### src/rtl/reg_file_scoreboard.sv
// reg_file_scoreboard: register file with a per-entry busy scoreboard and a busy count.
// Reads are combinational; a same-cycle write is forwarded to the read ports, and an issue accepted together with a write to the same entry leaves that entry busy.
module reg_file_scoreboard #(
  parameter int DATA_W   = 32,
  parameter int ADDR_W   = 5,
  parameter int RD_PORTS = 2,
  parameter int ZERO_REG = 1,
  parameter int BYPASS   = 1
) (
  input  logic                         clk,
  input  logic                         rst_n,
  input  logic [RD_PORTS*ADDR_W-1:0]   RdAddr,
  output logic [RD_PORTS*DATA_W-1:0]   RdData,
  output logic [RD_PORTS-1:0]          RdBusy,
  input  logic                         WrEn,
  input  logic [ADDR_W-1:0]            WrAddr,
  input  logic [DATA_W-1:0]            WrData,
  input  logic                         IssueValid,
  input  logic [ADDR_W-1:0]            IssueDest,
  output logic                         IssueReady,
  output logic [ADDR_W:0]              BusyCount
);
  localparam int DEPTH = 1 << ADDR_W;
  localparam logic [ADDR_W:0] FULL = {1'b1, {ADDR_W{1'b0}}};
  logic [DATA_W-1:0] mem [DEPTH];
  logic [DEPTH-1:0] busy, busy_nxt;
  logic wr_ok, iss_zero, set, inc, dec;
  // Gating with rst_n keeps forwarded data off the read ports while reset is held.
  assign wr_ok      = WrEn && rst_n && !(ZERO_REG != 0 && WrAddr == '0);
  assign iss_zero   = ZERO_REG != 0 && IssueDest == '0;
  assign IssueReady = iss_zero || !busy[IssueDest] || (WrEn && WrAddr == IssueDest);
  assign set        = IssueValid && IssueReady && !iss_zero;
  assign inc        = set && !busy[IssueDest];
  assign dec        = wr_ok && busy[WrAddr] && !(set && IssueDest == WrAddr);
  always_comb begin
    busy_nxt = busy;
    if (wr_ok) busy_nxt[WrAddr] = 1'b0;
    if (set) busy_nxt[IssueDest] = 1'b1;
  end
  always_ff @(posedge clk or negedge rst_n) begin
    if (!rst_n) begin
      for (int i = 0; i < DEPTH; i++) mem[i] <= '0;
      busy      <= '0;
      BusyCount <= '0;
    end else begin
      if (wr_ok) mem[WrAddr] <= WrData;
      busy <= busy_nxt;
      if (inc && !dec && BusyCount != FULL) BusyCount <= BusyCount + 1'b1;
      else if (dec && !inc && BusyCount != '0) BusyCount <= BusyCount - 1'b1;
    end
  end
  for (genvar p = 0; p < RD_PORTS; p++) begin : g_rd
    logic [ADDR_W-1:0] ra;
    logic zero, fwd;
    assign ra   = RdAddr[p*ADDR_W +: ADDR_W];
    assign zero = ZERO_REG != 0 && ra == '0;
    assign fwd  = BYPASS != 0 && wr_ok && WrAddr == ra;
    assign RdData[p*DATA_W +: DATA_W] = zero ? '0 : fwd ? WrData : mem[ra];
    assign RdBusy[p] = zero ? 1'b0 : fwd ? 1'b0 : busy[ra];
  end
endmodule
### config.mk
export PLATFORM = asap7
export DESIGN_NAME = reg_file_scoreboard
export DESIGN_NICKNAME = d
export VERILOG_FILES = /design/src/rtl/reg_file_scoreboard.sv
export SDC_FILE = /design/constraint.sdc
export NUM_CORES = 2
export LEC_CHECK = 0
export BUFFER_PORTS_ARGS = -buffer_cell BUFx3_ASAP7_75t_R
export CAP_MARGIN = 20
export CORE_MARGIN = 2
export CORE_UTILIZATION = 50
export CORNER = TC
export CTS_BUF_LIST = BUFx4_ASAP7_75t_R
export DETAILED_ROUTE_END_ITERATION = 8
export PLACE_DENSITY_LB_ADDON = 0.2
export SLEW_MARGIN = 10
export SYNTH_ARGS = -nofsm -noshare
export SYNTH_HDL_FRONTEND = slang
export SYNTH_SLANG_ARGS = --single-unit
export TNS_END_PERCENT = 30
### constraint.sdc
# times in ps, capacitances in fF
create_clock -name clk -period 480 [get_ports clk]
set_input_delay 48 -clock clk [delete_from_list [all_inputs] [get_ports clk]]
set_output_delay 48 -clock clk [all_outputs]
set_load 0.5 [all_outputs]
# Word-level counts from Yosys, hierarchy flattened
# Index checks and enable logic that the tools add are counted.
# totals
ff_bits,1062
in_bits,56
out_inout_bits,73
wordCells,122
# classes
add_sub_neg,2
order_cmp,10
n_eq_ne,5
muxes,33
n_bitwise,6
reduce_logical,32
# op_table
operator,count
$bwmux W1024,1
$mux W32,11
$bmux W32 S5,2
$demux W32 S5,1
$and A32 B32 Y32,1
$not A32 Y32,1
$or A32 B32 Y32,1
$lt A5 B6 Y1 const B,4
$bmux W1 S5,4
$eq A5 B5 Y1,4
$logic_not A5 Y1,4
$ge A6 B6 Y1 const B,3
$logic_and A1 B1 Y1,18
$not A5 Y6,3
$mux W6,2
$demux W1 S5,2
$ge A5 B1 Y1 const B,2
$mux W1,10
$add A6 B1 Y6 const B,1
$logic_not A1 Y1,6
$lt A6 B1 Y1 const B,1
$ne A6 B6 Y1 const B,1
$reduce_bool A6 Y1,1
$sub A6 B1 Y6 const B,1
2 further kinds,3

# Logic depth before layout (Yosys ltp)
# logic_depth
word_depth,14
depth_mapped,14
depth_no_buf,11

# Worst setup path before layout
# OpenSTA, ideal clock, no wires.
# synth_timing
path_type,reg-to-reg
from,register busy[3]
to,register BusyCount[4]
setup_time_ps,28.4
arrival_ps,393.4
required_ps,451.6
path_slack_ps,58.2
stages_incl_launch_ff,14
n_path_buf,2
period_less_slack_ps,421.8
path_cell_list,DFFASRHQNx1 -> BUFx3 -> NAND2x1 -> OA211x2 -> AO32x1 -> OR5x1 -> NOR3x2 -> NAND2x2 -> AO221x1 -> BUFx6f -> FAx1 -> NAND3x1 -> OAI22x1 -> XNOR2x1
# synth_via
elab_chain_len,14
word_cells_on_any_way,22
cone_classes,mux: 5; reduce/logical: 17
# synth_rtl
item,line_no,rtl
"start, declared",26,"logic [DEPTH-1:0] busy, busy_nxt;"
"start signal, assigned",47,busy <= busy_nxt;
$bmux W1 S5,"31, 33",
$mux W1 (not written as such),"31, 33",
$logic_not A1 Y1,"31, 33",
$logic_or A1 B1 Y1 (2 in a row),31,assign IssueReady = iss_zero || !busy[IssueDest] || (WrEn && WrAddr == IssueDest);
$logic_and A1 B1 Y1 (2 in a row),32,assign set = IssueValid && IssueReady && !iss_zero;
$logic_and A1 B1 Y1,34,assign dec = wr_ok && busy[WrAddr] && !(set && IssueDest == WrAddr);
$logic_not A1 Y1,34,
$logic_and A1 B1 Y1,34,
$logic_not A1 Y1,48,if (inc && !dec && BusyCount != FULL) BusyCount <= BusyCount + 1'b1;
$logic_and A1 B1 Y1 (2 in a row),48,
$mux W6 or $reduce_bool A2 Y1 (tied branches),-,
"end signal, assigned",48,
"end signal, assigned",49,else if (dec && !inc && BusyCount != '0) BusyCount <= BusyCount - 1'b1;
"end, declared",21,output logic [ADDR_W:0] BusyCount
# Parallel ways exist; a longest one is shown, timed or not. The select of a mux whose other input is x is not followed.
# A chain may end at the register's enable or synchronous reset.

# Worst setup path after layout
# layout_timing
from,register mem[220] in the netlist's numbering
to,output port RdData[60]
# layout_via
elab_chain_len,5
# layout_rtl
item,line_no,rtl
"start, declared",25,logic [DATA_W-1:0] mem [DEPTH];
"start signal, assigned by index",46,if (wr_ok) mem[WrAddr] <= WrData;
$bmux W32 S5,58,assign RdData[p*DATA_W +: DATA_W] = zero ? '0 : fwd ? WrData : mem[ra];
$mux W32 (not written as such) (2 in a row),58,
$mux W32 (2 in a row),58,
"end, declared",13,"output logic [RD_PORTS*DATA_W-1:0] RdData,"
# No other way between the ends. The select of a mux whose other input is x is not followed.

==> results.txt <==
# IOs: 129
Critical Path End: RdData[60]
Reg clk slew, reported paths: 18 ps
final net count: 8961
WL M2: 9848 µm
synth cell count leaders: 1234 x AO21x1, 1029 x DFFASRHQNx1, 997 x OA211x2, 985 x NAND2x1, 961 x NOR2x1
overall power: 8.071 mW
post-synthesis cell count: 7724
Area growth, synth to finish: 10.72%
CP Data Required Time: 432 ps
slack of the critical path: -24.42 ps
failing checks: max-slew violations, negative setup slack
starting density of the core: 0.5033
DRC: 0
clk sinks: 1029
Vias/cell: 8.828
Synth Warn #: 1
Post-synth ARST share: 1.000
dpl ws: 22.90 ps
R2R Path End: busy[9]
Worst-Skew Late Latency: 140 ps
Hold Startpoint: WrData[22]
leakage power: 745.1 nW
first-pass GRT wire length: 45440 µm
drt first-iter violations: 2656
PwrDens: 7460 nW/µm²
Die X: 48.21 µm
Yosys top cell by area: DFFASRHQNx1
Synth Register Bits: 1029
Worst R2R Start: busy[21]
DR vias: 83380
CTS tree: built
core area: 1942 µm²
f_max: 1982 MHz
Final setup viols: 20
synthesized cell area: 977.2 µm²
period utilization: 1.051
Crit path arrival time: 456 ps
Hold Crit Class: in -> reg
vias in the first global route: 69450
antenna cell count: 0
M4 wire length: 6326 µm
status: complete, but fails checks
top-area cell type share of the netlist area: 0.3992
height of the die: 48.21 µm
flop-to-flop setup slack: 58 ps
Peak VDD IR: 0.002020 V
port bufs: 128
Antenna Nets Post-Route: 0
layout cell share with drive strength beyond 1: 0.2710
Total Die Area: 2324 µm²
Final min period: 504.4 ps
max cap viols: 0
Wirelength per Cell: 3.438 µm
CP endpoint kind: primary output
Worst R2R Path Depth: 12
Max Slew Vio Count: 19
largest net degree at the start of global routing: 127
TritonCTS Buffers: 184
syn_area_per_cell: 0.1265 µm²
Rows: 163
most common cell in the netlist: AO21x1
CTS Root Cell: BUFx4
CP Max Fanout: 2
M3 wire len: 15390 µm
Primary FF master, synth: DFFASRHQNx1
Routed WL: 32470 µm
drt first pass iters: 5
Yosys cell types: 41
crit path from: mem[220]
total gr overflow: 0
startpoint types: flop
actual slew at the worst max-slew pin: 336.8 ps
WS Path Type: reg -> out
unrepaired setup endpoints after global routing: yes
post-synthesis sequential area ratio: 0.3992
Routability Congestion: 0.6101
Clock Skew: 7.600 ps
relative slew slack: -0.05241
dpl hpwl: 20040 µm
count of final hold-check violations: 0
ranking of synthesized cells by area: DFFASRHQNx1 40%, OA211x2 12%, AO21x1 11%, NAND2x1 8.8%, NOR2x1 8.6%
Clock Path Buffers: 3
Total GRT Usage: 0.1614
H-tree Lvls: 4
==> per-stage QoR <==
| step | TNS, ps | hold slack (ps) | util | instances | instance area (µm²) |
|---|---|---|---|---|---|
| after floorplan | 0 | 26.84 | - | 8752 | 1022 |
| after global placement | 0 | 57.60 | 0.5295 | 8837 | 1028 |
| after detailed placement | 0 | 58.34 | 0.5295 | 8837 | 1028 |
| after CTS | -588.1 | 0.3460 | 0.5554 | 9404 | 1078 |
| after global routing | -1245 | 0.6302 | 0.5572 | 9445 | 1082 |
| final | -133.0 | 17.05 | 0.5572 | 9445 | 1082 |
==> flip-flops by register name, indices dropped and copies added, names as in the netlist <==
| name | flops |
|---|---|
| mem | 992 |
| BusyCount | 6 |
| busy | 31 |
==> cells in the final DEF (no fill, tap or decap), drive strengths merged, types with 202 or more instances in the layout <==
cell type and instances:
AND3 202, AO21 1245, BUF 1016, DFFASRHQN 1029
INV 688, NAND2 988, NOR2 961, OA211 997
OR3 423, TIEHI 1029
==> cell families after synthesis <==
group | Yosys count | share of synthesized area
simple gates | 2707 | 0.2442
compound gates | 2548 | 0.2658
buf+inv | 1419 | 0.08743
flops | 1029 | 0.3992
xor+xnor | 19 | 0.003178
fa+ha+maj | 1 | 0.0002089
other cells | 1 | 0.00004476
==> worst min-delay path by stage <==
stage / to / slack, ps / cells past startpoint
2_1_floorplan: BusyCount[0] / 27 / 0
3_3_place_gp: busy[5] / 58 / 1
3_5_place_dp: busy[5] / 58 / 1
4_1_cts: mem[437] / 0.3 / 4
5_1_grt: mem[163] / 0.6 / 4
6_report: mem[182] / 17 / 4
==> report_power, final <==
group	leakage [nW]	total [mW]	switching, mW	internal (mW)
Sequential	195	3.47	0.509	2.96
Combinational	516	2.60	1.19	1.41
Clock	34.5	2.00	1.00	1.00
==> routing by layer <==
layer | global-route usage | share of wire | vias up
M1 | - | - | 27600
M2 | 0.3752 | 0.30 | 46170
M3 | 0.3205 | 0.47 | 8773
M4 | 0.06653 | 0.19 | 827
M5 | 0.03056 | 0.027 | 14
M6 | 0 | 0.00049 | 0
M7 | 0 | 0 | -
==> layout make-up <==
type                       count  area (µm²)
fill                       10370       859.7
multi-input combinational   5275       502.0
sequential                  1029       390.1
timing repair buffer         751       74.55
tie                         1029       45.01
inverter                     634       28.11
clock buffer                 265       27.05
tap                          408       11.90
clock inverter                54       3.237
==> timing repair <==
| item | in CTS | in global routing |
|---|---|---|
| setup endpoints to repair | 52 | 67 |
| setup buffers | 90 | 39 |
| hold buffers | 158 | 2 |
| pin swaps | 100 | 42 |
| hold endpoints to repair | 1336 | 2 |
| resized for setup | 30 | 2 |
==> worst max-delay path, cell delays in order (launching register included) <==
cell and delay (ps):
DFFASRHQNx1 64, NAND2x1 13, OA211x2 38, OR3x1 33, OA211x2 37, OR3x1 31
OA211x2 39, AO21x2 33, BUFx3 24
(Power assumes the default switching activity.)
